Note: the PDK is modified. The flow below ran on ASAP7 with modified .lib files, in which the cells' delays, pin capacitances and power were randomly rescaled. The results are therefore not those of the original ASAP7. The other PDK files (.lef, .gds, wire RC) are unchanged.

`src/rtl/vector_reader.sv`:
```
// Reads up to MAX_NODES consecutive memory words starting at a byte address and
// captures the low VALUE_WIDTH bits of each into data_vector, then raises ready.
module vector_reader #(
  parameter int unsigned MAX_NODES   = 8,
  parameter int unsigned INDEX_WIDTH = 8,
  parameter int unsigned VALUE_WIDTH = 16,
  parameter int unsigned MADDR_WIDTH = 16,
  parameter int unsigned MDATA_WIDTH = 32
) (
  input  logic                                    clock,
  input  logic                                    reset,
  input  logic                                    enable,
  input  logic [MADDR_WIDTH-1:0]                  starting_address,
  input  logic [INDEX_WIDTH-1:0]                  number_of_nodes,
  output logic                                    mem_read_enable,
  output logic [MADDR_WIDTH-1:0]                  mem_addr,
  input  logic                                    wait_request,
  input  logic [MDATA_WIDTH-1:0]                  mem_read_data,
  input  logic                                    mem_read_valid,
  output logic [MAX_NODES-1:0][VALUE_WIDTH-1:0]   data_vector,
  output logic                                    ready
);

  typedef enum logic [1:0] {IDLE, ISSUE, WAIT_DATA, DONE} state_t;

  localparam logic [MADDR_WIDTH-1:0] WORD_BYTES = MADDR_WIDTH'(MDATA_WIDTH / 8);
  localparam logic [INDEX_WIDTH-1:0] MAX_COUNT  = INDEX_WIDTH'(MAX_NODES);

  state_t                  state_q, state_d;
  logic [MADDR_WIDTH-1:0]  start_q;
  logic [INDEX_WIDTH-1:0]  count_q;
  logic [INDEX_WIDTH-1:0]  index_q;
  logic                    armed_q;
  logic                    capture;
  logic                    start_latch;
  logic                    start_go;
  logic                    unused_data;

  // Only the low VALUE_WIDTH bits of each word are kept.
  assign unused_data = ^mem_read_data;

  // IDLE spends one cycle latching the pass parameters (armed_q) before acting on them.
  assign start_latch = (state_q == IDLE) && enable && !armed_q;
  assign start_go    = (state_q == IDLE) && enable && armed_q;

  assign mem_addr = start_q + MADDR_WIDTH'(index_q) * WORD_BYTES;

  always_ff @(posedge clock) begin
    if (reset) state_q <= IDLE;
    else       state_q <= state_d;
  end

  always_comb begin
    state_d         = state_q;
    capture         = 1'b0;
    mem_read_enable = 1'b0;
    ready           = 1'b0;
    case (state_q)
      IDLE: begin
        if (start_go) state_d = (count_q == '0) ? DONE : ISSUE;
      end
      ISSUE: begin
        mem_read_enable = 1'b1;
        if (!wait_request) state_d = WAIT_DATA;
      end
      WAIT_DATA: begin
        if (mem_read_valid) begin
          capture = enable;
          state_d = (index_q + INDEX_WIDTH'(1) == count_q) ? DONE : ISSUE;
        end
      end
      DONE: ready = 1'b1;
      default: state_d = IDLE;
    endcase
    if (!enable) state_d = IDLE;
  end

  always_ff @(posedge clock) begin
    if (reset) begin
      start_q     <= '0;
      count_q     <= '0;
      index_q     <= '0;
      armed_q     <= 1'b0;
      data_vector <= '0;
    end else begin
      armed_q <= start_latch;
      if (start_latch) begin
        start_q <= starting_address;
        count_q <= (number_of_nodes > MAX_COUNT) ? MAX_COUNT : number_of_nodes;
      end
      if (start_go) index_q <= '0;
      if (capture) begin
        for (int unsigned i = 0; i < MAX_NODES; i++) begin
          if (index_q == INDEX_WIDTH'(i)) data_vector[i] <= mem_read_data[VALUE_WIDTH-1:0];
        end
        index_q <= index_q + INDEX_WIDTH'(1);
      end
    end
  end

endmodule

```
`config.mk`:
```
export PLATFORM = asap7
export DESIGN_NAME = vector_reader
export DESIGN_NICKNAME = d
export VERILOG_FILES = /design/src/rtl/vector_reader.sv
export SDC_FILE = /design/constraint.sdc
export NUM_CORES = 1
export LEC_CHECK = 0
export BUFFER_PORTS_ARGS = -buffer_cell BUFx4_ASAP7_75t_R
export CAP_MARGIN = 20
export CORE_MARGIN = 1
export CORE_UTILIZATION = 54
export CORNER = WC
export CTS_CLUSTER_SIZE = 24
export DETAILED_ROUTE_END_ITERATION = 10
export PLACE_DENSITY = 0.81
export SYNTH_ARGS = -nofsm -noshare
export SYNTH_HDL_FRONTEND = slang
export SYNTH_SLANG_ARGS = --single-unit
export WC_NLDM_LIB_FILES = /design/modified/asap7sc7p5t_AO_RVT_SS_nldm_211120.lib /design/modified/asap7sc7p5t_INVBUF_RVT_SS_nldm_220122.lib /design/modified/asap7sc7p5t_OA_RVT_SS_nldm_211120.lib /design/modified/asap7sc7p5t_SIMPLE_RVT_SS_nldm_211120.lib /design/modified/asap7sc7p5t_SEQ_RVT_SS_nldm_220123.lib
```
`constraint.sdc`:
```
# times in ps, capacitances in fF
create_clock -name clock -period 550 [get_ports clock]
set_clock_uncertainty 20 [all_clocks]
set_input_delay 27.5 -clock clock [delete_from_list [all_inputs] [get_ports clock]]
set_output_delay 27.5 -clock clock [all_outputs]
set_load 5 [all_outputs]
```
`asap7_excerpts/config.mk`:
```
# Some lines of asap7/config.mk
# A value set with ?= is a default, which the design's own settings replace.
export DONT_USE_CELLS          = *x1p*_ASAP7* *xp*_ASAP7*
export DONT_USE_CELLS          += SDF* ICG*
export IO_PLACER_H             ?= M4
export IO_PLACER_V             ?= M5
export MIN_ROUTING_LAYER       ?= M2
export MIN_CLK_ROUTING_LAYER   ?= M4
export MAX_ROUTING_LAYER       ?= M7
```
`asap7_excerpts/tech.lef`:
```
# Some lines of asap7/lef/asap7_tech_1x_201209.lef
LAYER M2
  TYPE ROUTING ;
  DIRECTION HORIZONTAL ;
  WIDTH 0.018 ;
  PITCH 0.045 0.036 ;
END M2
LAYER M3
  TYPE ROUTING ;
  DIRECTION VERTICAL ;
  PITCH 0.036 ;
  WIDTH 0.018 ;
END M3
LAYER M4
  TYPE ROUTING ;
  DIRECTION HORIZONTAL ;
  PITCH 0.048 ;
  WIDTH 0.024 ;
END M4
LAYER M5
  TYPE ROUTING ;
  DIRECTION VERTICAL ;
  PITCH 0.048 ;
  WIDTH 0.024 ;
END M5
LAYER M6
  TYPE ROUTING ;
  DIRECTION HORIZONTAL ;
  PITCH 0.064 ;
  WIDTH 0.032 ;
END M6
LAYER M7
  TYPE ROUTING ;
  DIRECTION VERTICAL ;
  PITCH 0.064 ;
  WIDTH 0.032 ;
  TYPE ROUTING ;
  DIRECTION VERTICAL ;
END M7
# Some lines of asap7/lef/asap7sc7p5t_28_R_1x_220121a.lef
SITE asap7sc7p5t
  CLASS CORE ;
  SIZE 0.054 BY 0.270 ;
END asap7sc7p5t
```
`asap7_excerpts/setRC.tcl`:
```
# Some lines of asap7/setRC.tcl
# kohm/um and fF/um, for estimates until the routed wires are extracted.
set_layer_rc -layer M2 -resistance 4.62311E-02 -capacitance 1.84542E-01
set_layer_rc -layer M3 -resistance 3.63251E-02 -capacitance 1.53955E-01
set_layer_rc -layer M4 -resistance 2.03083E-02 -capacitance 1.89434E-01
set_layer_rc -layer M5 -resistance 1.93005E-02 -capacitance 1.71593E-01
set_layer_rc -layer M6 -resistance 1.18619E-02 -capacitance 1.76146E-01
set_layer_rc -layer M7 -resistance 1.25311E-02 -capacitance 1.47030E-01
set_wire_rc -signal -resistance 3.23151E-02 -capacitance 1.73323E-01
set_wire_rc -clock -resistance 5.13971E-02 -capacitance 1.44549E-01
```
`asap7_excerpts/modified/cells.lib`:
```
/* modified .lib: these are not the original PDK's values */
/* An excerpt, not the whole library; the values are the modified ones that the flow read. Cells:
   for some kinds of gate, the type with the most instances after synthesis (run 1). Some cells of
   the worst setup path after layout (run 1) are included. Some of that path's arcs have their delay
   table, with only the index points near the path's slews and loads. Of an arc's conditions, only
   those that set its delay on the path are kept. Further tables are examples, with their first few
   index points only. All files have the units and conditions of the first. Other cells, attributes
   and tables are omitted. */
/* /design/modified/asap7sc7p5t_AO_RVT_SS_nldm_211120.lib (modified) */
library (asap7sc7p5t_AO_RVT_SS_nldm_211120) {
  delay_model : table_lookup;
  capacitive_load_unit (1,ff);
  leakage_power_unit : "1pW";
  time_unit : "1ps";
  voltage_unit : "1V";
  nom_voltage : 0.63;
  lu_table_template (delay_template_7x7_x1) {
    variable_1 : input_net_transition;
    variable_2 : total_output_net_capacitance;
  }
  cell (AO21x1_ASAP7_75t_R) {
    area : 0.08748;
    leakage_power () {
      value : 3733.63;
    }
    pin (Y) {
      direction : output;
      function : "(A1 * A2) + (B)";
      timing () {
        related_pin : "B";
        timing_sense : positive_unate;
        timing_type : combinational;
        when : "(!A1 * A2)";
        cell_fall (delay_template_7x7_x1) {
          index_1 ("20, 40, 80");
          index_2 ("1.44, 2.88, 5.76");
          values ( \
            "26.4876, 31.8033, 41.5142", \
            "29.6427, 34.9753, 44.6958", \
            "34.419, 39.9786, 49.8359" \
          );
        }
      }
    }
    pin (A1) {
      direction : input;
      capacitance : 0.514506;
    }
    pin (A2) {
      direction : input;
      capacitance : 0.528252;
    }
    pin (B) {
      direction : input;
      capacitance : 0.529141;
    }
  }
}
/* /design/modified/asap7sc7p5t_INVBUF_RVT_SS_nldm_220122.lib (modified) */
library (asap7sc7p5t_INVBUF_RVT_SS_nldm_211120) {
  lu_table_template (delay_template_7x7_x1) {
    variable_1 : input_net_transition;
    variable_2 : total_output_net_capacitance;
  }
  cell (BUFx2_ASAP7_75t_R) {
    area : 0.0729;
    leakage_power () {
      value : 3036.3;
    }
    pin (Y) {
      direction : output;
      function : "A";
    }
    pin (A) {
      direction : input;
      capacitance : 0.592605;
    }
  }
  cell (BUFx4_ASAP7_75t_R) {
    area : 0.10206;
    pin (Y) {
      direction : output;
      function : "A";
      timing () {
        related_pin : "A";
        timing_sense : positive_unate;
        timing_type : combinational;
        cell_rise (delay_template_7x7_x1) {
          index_1 ("10, 20, 40");
          index_2 ("2.88, 5.76");
          values ( \
            "21.4983, 25.1535", \
            "23.7156, 27.3623", \
            "28.4012, 32.0253" \
          );
        }
      }
    }
    pin (A) {
      direction : input;
      capacitance : 0.59832;
    }
  }
  cell (INVx1_ASAP7_75t_R) {
    area : 0.04374;
    leakage_power () {
      value : 1760.82;
    }
    pin (Y) {
      direction : output;
      function : "!A";
      timing () {
        related_pin : "A";
        timing_sense : negative_unate;
        timing_type : combinational;
        cell_rise (delay_template_7x7_x1) {
          index_1 ("5, 10");
          index_2 ("0.72, 1.44");
          values ( \
            "6.45842, 9.50515", \
            "7.60858, 10.6763" \
          );
        }
      }
    }
    pin (A) {
      direction : input;
      capacitance : 0.821848;
    }
  }
}
/* /design/modified/asap7sc7p5t_OA_RVT_SS_nldm_211120.lib (modified) */
library (asap7sc7p5t_OA_RVT_SS_nldm_211120) {
  lu_table_template (delay_template_7x7_x1) {
    variable_1 : input_net_transition;
    variable_2 : total_output_net_capacitance;
  }
  power_lut_template (power_template_7x7_x1) {
    variable_1 : input_transition_time;
    variable_2 : total_output_net_capacitance;
  }
  cell (OA211x2_ASAP7_75t_R) {
    area : 0.11664;
    leakage_power () {
      value : 6307.66;
    }
    pin (Y) {
      direction : output;
      function : "(A1 * B * C) + (A2 * B * C)";
      timing () {
        related_pin : "C";
        timing_sense : positive_unate;
        timing_type : combinational;
        when : "(A1 * A2 * B)";
        cell_fall (delay_template_7x7_x1) {
          index_1 ("40, 80, 160");
          index_2 ("1.44, 2.88");
          values ( \
            "61.5875, 67.2812", \
            "75.2895, 80.9114", \
            "99.3429, 105.409" \
          );
        }
      }
      internal_power () {
        related_pin : "C";
        when : "(!A1 * A2 * B)";
        rise_power (power_template_7x7_x1) {
          index_1 ("5, 10");
          index_2 ("1.44, 2.88, 5.76");
          values ( \
            "0.116805, 0.119866, 0.124218", \
            "0.116256, 0.119326, 0.123719" \
          );
        }
      }
    }
    pin (A1) {
      direction : input;
      capacitance : 0.524921;
    }
    pin (A2) {
      direction : input;
      capacitance : 0.558427;
    }
    pin (B) {
      direction : input;
      capacitance : 0.423333;
    }
    pin (C) {
      direction : input;
      capacitance : 0.435181;
    }
  }
}
/* /design/modified/asap7sc7p5t_SIMPLE_RVT_SS_nldm_211120.lib (modified) */
library (asap7sc7p5t_SIMPLE_RVT_SS_nldm_211120) {
  lu_table_template (delay_template_7x7_x1) {
    variable_1 : input_net_transition;
    variable_2 : total_output_net_capacitance;
  }
  power_lut_template (power_template_7x7_x1) {
    variable_1 : input_transition_time;
    variable_2 : total_output_net_capacitance;
  }
  cell (AND2x2_ASAP7_75t_R) {
    area : 0.08748;
    leakage_power () {
      value : 3455.44;
    }
    pin (Y) {
      direction : output;
      function : "(A * B)";
      timing () {
        related_pin : "A";
        timing_sense : positive_unate;
        timing_type : combinational;
        cell_rise (delay_template_7x7_x1) {
          index_1 ("5, 10");
          index_2 ("1.44, 2.88, 5.76");
          values ( \
            "17.2823, 20.7476, 26.851", \
            "18.1532, 21.6168, 27.7244" \
          );
        }
      }
    }
    pin (A) {
      direction : input;
      capacitance : 0.545945;
    }
    pin (B) {
      direction : input;
      capacitance : 0.598273;
    }
  }
  cell (MAJx2_ASAP7_75t_R) {
    area : 0.13122;
    leakage_power () {
      value : 6349.93;
    }
    pin (Y) {
      direction : output;
      function : "(A * B) + (A * C) + (B * C)";
      timing () {
        related_pin : "A";
        timing_sense : positive_unate;
        timing_type : combinational;
        cell_rise (delay_template_7x7_x1) {
          index_1 ("5, 10, 20");
          index_2 ("1.44, 2.88, 5.76");
          values ( \
            "23.7825, 28.1996, 35.8488", \
            "24.9265, 29.3314, 36.9899", \
            "27.3244, 31.7195, 39.3635" \
          );
        }
      }
    }
    pin (A) {
      direction : input;
      capacitance : 0.733762;
    }
    pin (B) {
      direction : input;
      capacitance : 1.38102;
    }
    pin (C) {
      direction : input;
      capacitance : 1.16506;
    }
  }
  cell (NAND2x1_ASAP7_75t_R) {
    area : 0.08748;
    leakage_power () {
      value : 2549.75;
    }
    pin (Y) {
      direction : output;
      function : "(!A) + (!B)";
      timing () {
        related_pin : "A";
        timing_sense : negative_unate;
        timing_type : combinational;
        cell_rise (delay_template_7x7_x1) {
          index_1 ("5, 10, 20");
          index_2 ("0.72, 1.44");
          values ( \
            "7.69906, 10.1403", \
            "8.54474, 11.007", \
            "10.3643, 12.8116" \
          );
        }
      }
      internal_power () {
        related_pin : "B";
        rise_power (power_template_7x7_x1) {
          index_1 ("5, 10");
          index_2 ("0.72, 1.44, 2.88");
          values ( \
            "0.178059, 0.183629, 0.18768", \
            "0.170746, 0.17772, 0.18255" \
          );
        }
      }
    }
    pin (A) {
      direction : input;
      capacitance : 1.31336;
    }
    pin (B) {
      direction : input;
      capacitance : 1.31271;
    }
  }
  cell (NOR2x1_ASAP7_75t_R) {
    area : 0.08748;
    leakage_power () {
      value : 1771.81;
    }
    pin (Y) {
      direction : output;
      function : "(!A * !B)";
      timing () {
        related_pin : "A";
        timing_sense : negative_unate;
        timing_type : combinational;
        cell_rise (delay_template_7x7_x1) {
          index_1 ("5, 10, 20");
          index_2 ("0.72, 1.44");
          values ( \
            "9.2035, 12.2726", \
            "10.2807, 13.3725", \
            "12.1455, 15.2604" \
          );
        }
      }
    }
    pin (A) {
      direction : input;
      capacitance : 1.18466;
    }
    pin (B) {
      direction : input;
      capacitance : 1.20412;
    }
  }
  cell (OR3x1_ASAP7_75t_R) {
    area : 0.08748;
    leakage_power () {
      value : 3040.4;
    }
    pin (Y) {
      direction : output;
      function : "(A) + (B) + (C)";
    }
    pin (A) {
      direction : input;
      capacitance : 0.598605;
    }
    pin (B) {
      direction : input;
      capacitance : 0.556884;
    }
    pin (C) {
      direction : input;
      capacitance : 0.557452;
    }
  }
  cell (OR4x1_ASAP7_75t_R) {
    area : 0.10206;
    pin (Y) {
      direction : output;
      function : "(A) + (B) + (C) + (D)";
      timing () {
        related_pin : "D";
        timing_sense : positive_unate;
        timing_type : combinational;
        cell_fall (delay_template_7x7_x1) {
          index_1 ("20, 40");
          index_2 ("0.72, 1.44");
          values ( \
            "54.9286, 60.7411", \
            "57.8605, 63.6797" \
          );
        }
      }
    }
    pin (A) {
      direction : input;
      capacitance : 0.603847;
    }
    pin (B) {
      direction : input;
      capacitance : 0.555769;
    }
    pin (C) {
      direction : input;
      capacitance : 0.55138;
    }
    pin (D) {
      direction : input;
      capacitance : 0.572191;
    }
  }
  cell (XNOR2x2_ASAP7_75t_R) {
    area : 0.16038;
    leakage_power () {
      value : 9249.49;
    }
    pin (Y) {
      direction : output;
      function : "(A * B) + (!A * !B)";
    }
    pin (A) {
      direction : input;
      capacitance : 0.947301;
    }
    pin (B) {
      direction : input;
      capacitance : 0.901731;
    }
  }
  cell (XOR2x2_ASAP7_75t_R) {
    area : 0.16038;
    pin (Y) {
      direction : output;
      function : "(A * !B) + (!A * B)";
      timing () {
        related_pin : "B";
        timing_sense : negative_unate;
        timing_type : combinational;
        when : "A";
        cell_rise (delay_template_7x7_x1) {
          index_1 ("20, 40");
          index_2 ("1.44, 2.88");
          values ( \
            "38.9029, 43.2706", \
            "43.7513, 48.1069" \
          );
        }
      }
    }
    pin (A) {
      direction : input;
      capacitance : 0.889618;
    }
    pin (B) {
      direction : input;
      capacitance : 0.946214;
    }
  }
}
/* /design/modified/asap7sc7p5t_SEQ_RVT_SS_nldm_220123.lib (modified) */
library (asap7sc7p5t_SEQ_RVT_SS_nldm_220123) {
  lu_table_template (delay_template_7x7) {
    variable_1 : input_net_transition;
    variable_2 : total_output_net_capacitance;
  }
  power_lut_template (passive_power_template_7x1) {
    variable_1 : input_transition_time;
  }
  cell (DFFHQNx1_ASAP7_75t_R) {
    area : 0.2916;
    leakage_power () {
      value : 7366.88;
    }
    pin (QN) {
      direction : output;
      function : "IQN";
      timing () {
        related_pin : "CLK";
        timing_sense : non_unate;
        timing_type : rising_edge;
        cell_fall (delay_template_7x7) {
          index_1 ("5, 10, 20");
          index_2 ("5.76, 11.52");
          values ( \
            "88.5889, 113.86", \
            "90.0688, 115.336", \
            "92.9985, 118.221" \
          );
        }
      }
    }
    pin (CLK) {
      direction : input;
      capacitance : 0.442172;
      internal_power () {
        when : "(!D * !QN)";
        fall_power (passive_power_template_7x1) {
          index_1 ("5, 10");
          values ( \
            "0.347503, 0.345883" \
          );
        }
      }
    }
    pin (D) {
      direction : input;
      capacitance : 0.519479;
    }
    ff (IQN,IQNN) {
      clocked_on : "CLK";
      next_state : "!D";
    }
  }
}
```
# results with the modified .lib
* Use of the excerpt's cells after synthesis (run 1)
** Instances and area
- DFFHQNx1 :: number 159, area of all instances 46.364 µm²
- NAND2x1 :: number 158, area of all instances 13.822 µm²
- INVx1 :: number 151, area of all instances 6.605 µm²
- OA211x2 :: number 150, area of all instances 17.496 µm²
- BUFx2 :: number 38, area of all instances 2.770 µm²
- OR3x1 :: number 21, area of all instances 1.837 µm²
- AND2x2 :: number 12, area of all instances 1.050 µm²
- XNOR2x2 :: number 10, area of all instances 1.604 µm²
- XOR2x2 :: number 10, area of all instances 1.604 µm²
- NOR2x1 :: number 9, area of all instances 0.787 µm²
- AO21x1 :: number 6, area of all instances 0.525 µm²
- OR4x1 :: number 5, area of all instances 0.510 µm²
- MAJx2 :: number 4, area of all instances 0.525 µm²
- types not in the excerpt (23) :: number 89, area of all instances 10.264 µm²
- total :: number 822, area of all instances 105.763 µm²

* Worst setup path after layout (run 1), arc by arc
Extracted parasitics: loads include the wires, and delays are computed at the effective capacitance, not at the whole load.
** Start of the path
- Path kind :: reg2out
- Launch clock arrival :: 73.6 ps
** Arc by arc
- DFFHQNx1 :: pins CLK -> QN, edges rise -> fall, input wire delay 0.0 ps, input transition 13.7 ps, output load 11.13 fF, cell delay 113.5 ps
- OA211x2 :: pins C -> Y, edges fall -> fall, input wire delay 2.5 ps, input transition 112.8 ps, output load 0.58 fF, cell delay 81.7 ps
- AO21x1 :: pins B -> Y, edges fall -> fall, input wire delay 0.0 ps, input transition 20.1 ps, output load 1.89 fF, cell delay 28.1 ps
- OA31x2 :: pins A3 -> Y, edges fall -> fall, input wire delay 0.2 ps, input transition 19.2 ps, output load 4.36 fF, cell delay 44.8 ps
- OR4x1 :: pins D -> Y, edges fall -> fall, input wire delay 0.8 ps, input transition 33.8 ps, output load 1.20 fF, cell delay 60.7 ps
- XOR2x2 :: pins B -> Y, edges fall -> rise, input wire delay 0.1 ps, input transition 26.8 ps, output load 0.64 fF, cell delay 38.1 ps
- BUFx4 :: pins A -> Y, edges rise -> rise, input wire delay 0.0 ps, input transition 10.5 ps, output load 5.29 fF, cell delay 24.4 ps
** End of the path
- Arrival time :: 469.3 ps
- Required time :: 502.5 ps
- Setup slack :: 33.2 ps

# results with the modified .lib
==> results of run 1 <==
[layer usage]
metal / track usage (%) / wire length, um / up-vias
M7: 0 / 0 / -
M5: 3.20 / 80 / 0
M4: 3.22 / 235 / 112
M6: 0 / 0 / 0
M2: 25.4 / 878 / 4209
M1: - / - / 3117
M3: 21.6 / 1130 / 535
[registers in the layout, summed over array words and instances, names as in the netlist]
signal       flops
armed_q          1
count_q          4
data_vector    128
index_q          8
start_q         16
state_q          2
[cells by family after synthesis]
family                   count (synthesis)  synth area share [%]
AO/OA/AOI/OAI                          188                  21.1
AND/OR/NAND/NOR                        225                  19.2
adder cells (fa/ha/maj)                  5                 0.689
buffers and inverters                  224                  12.0
flip-flops                             159                  43.8
XOR/XNOR                                21                  3.20
[placed cells by master (no fill, tap or decap), drive strengths merged, types with 4 or more instances in the layout]
| master | Yosys | final |
|---|---|---|
| XNOR2 | 11 | 11 |
| MAJ | 4 | 4 |
| DFFHQN | 159 | 159 |
| OR5 | 4 | 4 |
| AND2 | 12 | 12 |
| AND3 | 4 | 4 |
| NAND2 | 158 | 158 |
| XOR2 | 10 | 10 |
| INV | 151 | 161 |
| OA211 | 150 | 150 |
| AOI21 | 5 | 5 |
| NOR2 | 9 | 9 |
| AND4 | 5 | 5 |
| OR4 | 5 | 5 |
| AO21 | 6 | 6 |
| OAI21 | 4 | 4 |
| OR3 | 21 | 21 |
| OA21 | 8 | 8 |
| AO22 | 4 | 4 |
| BUF | 73 | 296 |
[power breakdown]
part,internal [mW],switching [mW]
registers,0.214,0.00627
logic,0.0243,0.0273
clock network,0.124,0.113
[worst min-delay path by stage]
stage                                               to  slack (ps)  cells past startpoint
final                     data_vector[12]$_SDFFE_PP0P_           4                      3
after global routing      data_vector[52]$_SDFFE_PP0P_         0.5                      3
after CTS                      count_q[0]$_SDFFE_PP0P_         0.1                      5
after detailed placement       index_q[1]$_SDFFE_PP0P_          33                      2
after global placement         index_q[1]$_SDFFE_PP0P_          32                      2
after floorplan                state_q[0]$_SDFFE_PP0P_           6                      1
[cell type report]
cell class                      count  share of cell area [%]
Clock inverter                     10                   0.599
Clock buffer                       22                    3.53
Sequential cell                   159                    34.7
Inverter                          151                    4.96
Multi-Input combinational cell    439                    34.9
Tap cell                          102                    2.22
Timing Repair Buffer              274                    19.1
[stage by stage]
stage / cells / worst slack (ps)
final: 1157 / 33.2
after detailed placement: 1055 / 115
after floorplan: 822 / 128
after CTS: 1153 / 33.3
after global routing: 1157 / 18.8
after global placement: 1055 / 115
[timing repair]
action | 4_1_cts | 5_1_grt
setup buffers | 0 | 0
hold buffers | 66 | 4
hold endpoints to repair | 156 | 4
[worst max-delay path, cell delays in order, from the launching register on]
cell and delay, ps:
DFFHQNx1 113, OA211x2 82, AO21x1 28, OA31x2 45
OR4x1 61, XOR2x2 38, BUFx4 24
==> results.json, run 1 <==
{
  "syn_inst": 822,
  "hold_start": "mem_read_data[12]",
  "first_pass_iters": 3,
  "end_kind": "primary output",
  "antenna_cells": 0,
  "drc": 0,
  "power.leakage_nw": 4760,
  "multi_input_area_um2": 46.7,
  "synthToLayoutAreaGrowth_pct": 26.5,
  "row_count": 51,
  "via_count": 7973,
  "placed_cell_area_um2": 123,
  "cts_buffers": 17,
  "h-tree-depth": 4,
  "report.final.slew_viol_count": 0,
  "drt-vias-per-instance": 6.89,
  "gr-total-overflow": 0,
  "worstSkewPairLatency_ps": 75,
  "grt_pass1_vias": 7100,
  "wirelength_um": 2320,
  "cap_violations": 0,
  "ant_nets": 0,
  "gp_congestion": 0.539,
  "fill_cells": 1003,
  "syn_nets": 884,
  "yosys.area.top_type": "DFFHQNx1",
  "fin_util_pct": 69.7,
  "hold_viol_final": 0,
  "hold_slack_ps": 3.66,
  "synth-async-reset-ratio_pct": 0,
  "synth_top_area_share_pct": 43.8,
  "critPathCapture": "mem_addr[15]",
  "cp_max_fo": 12,
  "synth-main-ff-cell": "DFFHQNx1",
  "cts_resized": 0,
  "drive_above_1_share_pct": 48.1,
  "worst_pin_slew_ps": 204,
  "status": "finished, final reports clean",
  "synth_area_leaders": "DFFHQNx1 44%, OA211x2 17%, NAND2x1 13%",
  "rsz0062_at_grt": "false",
  "crit_required_ps": 502,
  "ir_drop_uv": 1590,
  "clkSlewWorstSetupHoldPaths_ps": 15,
  "grtUsageTotal_pct": 10.9,
  "startpoint": "index_q[4]$_SDFFE_PP0P_",
  "syn_area_per_cell_um2": 0.129,
  "ios": 207,
  "startpoint_type": "register",
  "r2r_cells": 5,
  "core_area_um2": 192,
  "r2r_start": "index_q[3]$_SDFFE_PP0P_",
  "worstSetupPathType": "register to primary output",
  "yosysWarnings": 1,
  "final.setup.tns_ps": 0,
  "die_area_um2": 256,
  "seq_area_um2": 46.4,
  "clkSinkCount": 159,
  "start_util_pct": 55.1,
  "clockBufferDepth": 2,
  "port_buffers": 190,
  "setup_viol": 0,
  "max_freq_mhz": 1930,
  "slew_headroom_pct": 36.1,
  "r2r-end": "data_vector[91]$_SDFFE_PP0P_",
  "grt_pass1_wl_um": 3630,
  "cts_tree": "done",
  "root_buffer": "BUFx4",
  "ys_types": 36,
  "synth_common_cells": "159 x DFFHQNx1, 158 x NAND2x1, 151 x INVx1",
  "syn_area_um2": 106,
  "die-height_um": 16.0,
  "die_w_um": 16.0,
  "total_power_mw": 0.513,
  "grt_max_degree": 82,
  "drtIter0Drc": 236,
  "min_period_over_period_pct": 94.0,
  "synth-seq-area-share_pct": 43.8,
  "num-nets-final": 1104,
  "hp-class": "input pin to register",
  "place_hpwl_um": 1560,
  "synth_most_common_cell": "DFFHQNx1",
  "worstPathArrival_ps": 469,
  "period_needed_ps": 517,
  "wl_per_cell_um": 2.01,
  "r2r_slack_ps": 105,
  "final_cell_area_um2": 134,
  "synth_seq_cells": 159,
  "powerDensity_nw_per_um2": 3840
}
No activity file was read; power rests on OpenSTA's default activity.
==> inputs of run 2 (changes only) <==
--- a/config.mk
+++ b/config.mk
@@ -13,6 +13,7 @@
 export CTS_CLUSTER_SIZE = 24
 export DETAILED_ROUTE_END_ITERATION = 10
 export PLACE_DENSITY = 0.81
+export REMOVE_ABC_BUFFERS = 1
 export SYNTH_ARGS = -nofsm -noshare
 export SYNTH_HDL_FRONTEND = slang
 export SYNTH_SLANG_ARGS = --single-unit
# results with the modified .lib
==> run 2 against run 1 <==
  * Global-route usage is 0.37 points lower
  * Core utilization is 0.93 points higher
  * First-iteration DRC count is 2.5% higher
  * Cell count is 2.1% higher
  * Flip-flop and latch count stayed put
  * Non-clock buffer count is 24 higher
  * Worst setup slack better by 4.2 ps
  * Largest power group unchanged
  * Sequential power hardly changed
  * Design area is 1.3% higher
  * Wire length is 2.2% lower
  * Die area stayed put
  * Critical path depth is 2 higher
  * Critical path type unchanged
==> results.json, run 2 (synthesis gave the netlist of run 1 again) <==
{
  "final.setup.tns_ps": 0,
  "fin_ws_ps": 37.4,
  "pre_cts_slack_ps": 114,
  "die_w_um": 16.0,
  "final_common_cell": "BUFx4",
  "report.final.slew_viol_count": 0,
  "cts_buffers": 17,
  "die_area_um2": 256,
  "row_count": 51,
  "drtIter0Drc": 242,
  "end_kind": "primary output",
  "worstSkewPairLatency_ps": 75,
  "hold_start": "mem_read_data[10]",
  "grt_pass1_wl_um": 3570,
  "drt-vias-per-instance": 6.81,
  "worstPathArrival_ps": 465,
  "root_buffer": "BUFx4",
  "period_needed_ps": 513,
  "hp-class": "input pin to register",
  "status": "finished, final reports clean",
  "largest_reg_flops": 128,
  "wl_per_cell_um": 1.92,
  "wirelength_um": 2270,
  "fin_util_pct": 70.7,
  "final_cell_area_um2": 136,
  "min_period_over_period_pct": 93.2,
  "max_freq_mhz": 1950,
  "route.m4.wl_um": 210,
  "ir_drop_uv": 1910,
  "port_buffers": 190,
  "h-tree-depth": 4,
  "drive_above_1_share_pct": 49.2,
  "crit_required_ps": 502,
  "fill_cells": 970,
  "placed_cell_area_um2": 123,
  "worstSetupPathType": "register to primary output",
  "r2r_start": "index_q[3]$_SDFFE_PP0P_",
  "final_cell_mix": "191 x BUFx4, 159 x DFFHQNx1, 158 x NAND2x1",
  "top_regs": "data_vector: 128 flops, start_q: 16 flops, index_q: 8 flops",
  "grt_max_degree": 103,
  "core_area_um2": 192,
  "total_power_mw": 0.511,
  "clkSinkCount": 159,
  "cap_violations": 0,
  "die-height_um": 16.0,
  "clkSlewWorstSetupHoldPaths_ps": 16,
  "worst_pin_slew_ps": 249,
  "regMostFlops": "data_vector",
  "cp_max_fo": 6,
  "setup_viol": 0,
  "cts_tree": "done",
  "m3_length_um": 1110,
  "power.leakage_nw": 4810,
  "cts_resized": 0,
  "postCtsSetupBuffers": 0,
  "rsz0062_at_grt": "false",
  "antenna_cells": 0,
  "hold_viol_final": 0,
  "powerDensity_nw_per_um2": 3770,
  "grt_pass1_vias": 7242,
  "synthToLayoutAreaGrowth_pct": 28.2,
  "via_count": 8039,
  "first_pass_iters": 4,
  "place_hpwl_um": 1470,
  "start_util_pct": 55.1,
  "wl_m2_um": 880,
  "clockBufferDepth": 2,
  "slew_headroom_pct": 22.3,
  "num-nets-final": 1128,
  "hold_buffers": 79,
  "drc": 0,
  "startpoint": "index_q[1]$_SDFFE_PP0P_",
  "ios": 207,
  "grtUsageTotal_pct": 10.6,
  "gr-total-overflow": 0,
  "startpoint_type": "register",
  "ant_nets": 0,
  "gp_congestion": 0.535
}
run 2: where the power goes:
part           leakage [nW]  switching (mW)  internal [mW]
clock network           188           0.119          0.117
logic                  3680          0.0265         0.0252
registers               945         0.00623          0.214
total                  4810           0.151          0.355
run 2: final timing paths:
check | endpoint | slack (ps) | depth (start not counted)
worst max register to register | data_vector[117]$_SDFFE_PP0P_ | 104 | 5
worst min register to register | count_q[3]$_SDFFE_PP0P_ | 53 | 1
worst max-delay path | mem_addr[15] | 37 | 8
worst min-delay path | data_vector[122]$_SDFFE_PP0P_ | 5 | 3
run 2: cell type report:
class                           count  area (um^2)  area share [%]
Multi-Input combinational cell    439         46.7            34.4
Sequential cell                   159         46.4            34.2
Timing Repair Buffer              298         27.3            20.2
Inverter                          151         6.63            4.89
Clock buffer                       20         4.32            3.18
Tap cell                          102         2.97            2.19
Clock inverter                     12         1.27           0.935
run 2: stage by stage:
stage	cells	hold slack [ps]
6_report	1181	4.94
2_1_floorplan	749	-0.756
3_3_place_gp	1059	32.5
3_5_place_dp	1059	32.5
4_1_cts	1170	0.0711
5_1_grt	1181	0.857
run 2: critical path: stages, from the launching register on:
cell and delay (ps):
DFFHQNx1 67, INVx1 36, FAx1 40, MAJx2 41, OA21x2 38, OA31x2 45, OR4x1 60, XOR2x2 38
BUFx4 25
run 2: metal layers:
layer,part of all wire [%],up-vias,GRT usage (%)
M6,0,0,0
M4,9.3,104,3.18
M3,49,485,20.9
M7,0,-,0
M2,39,4284,24.6
M5,3.0,0,2.81
M1,-,3166,-
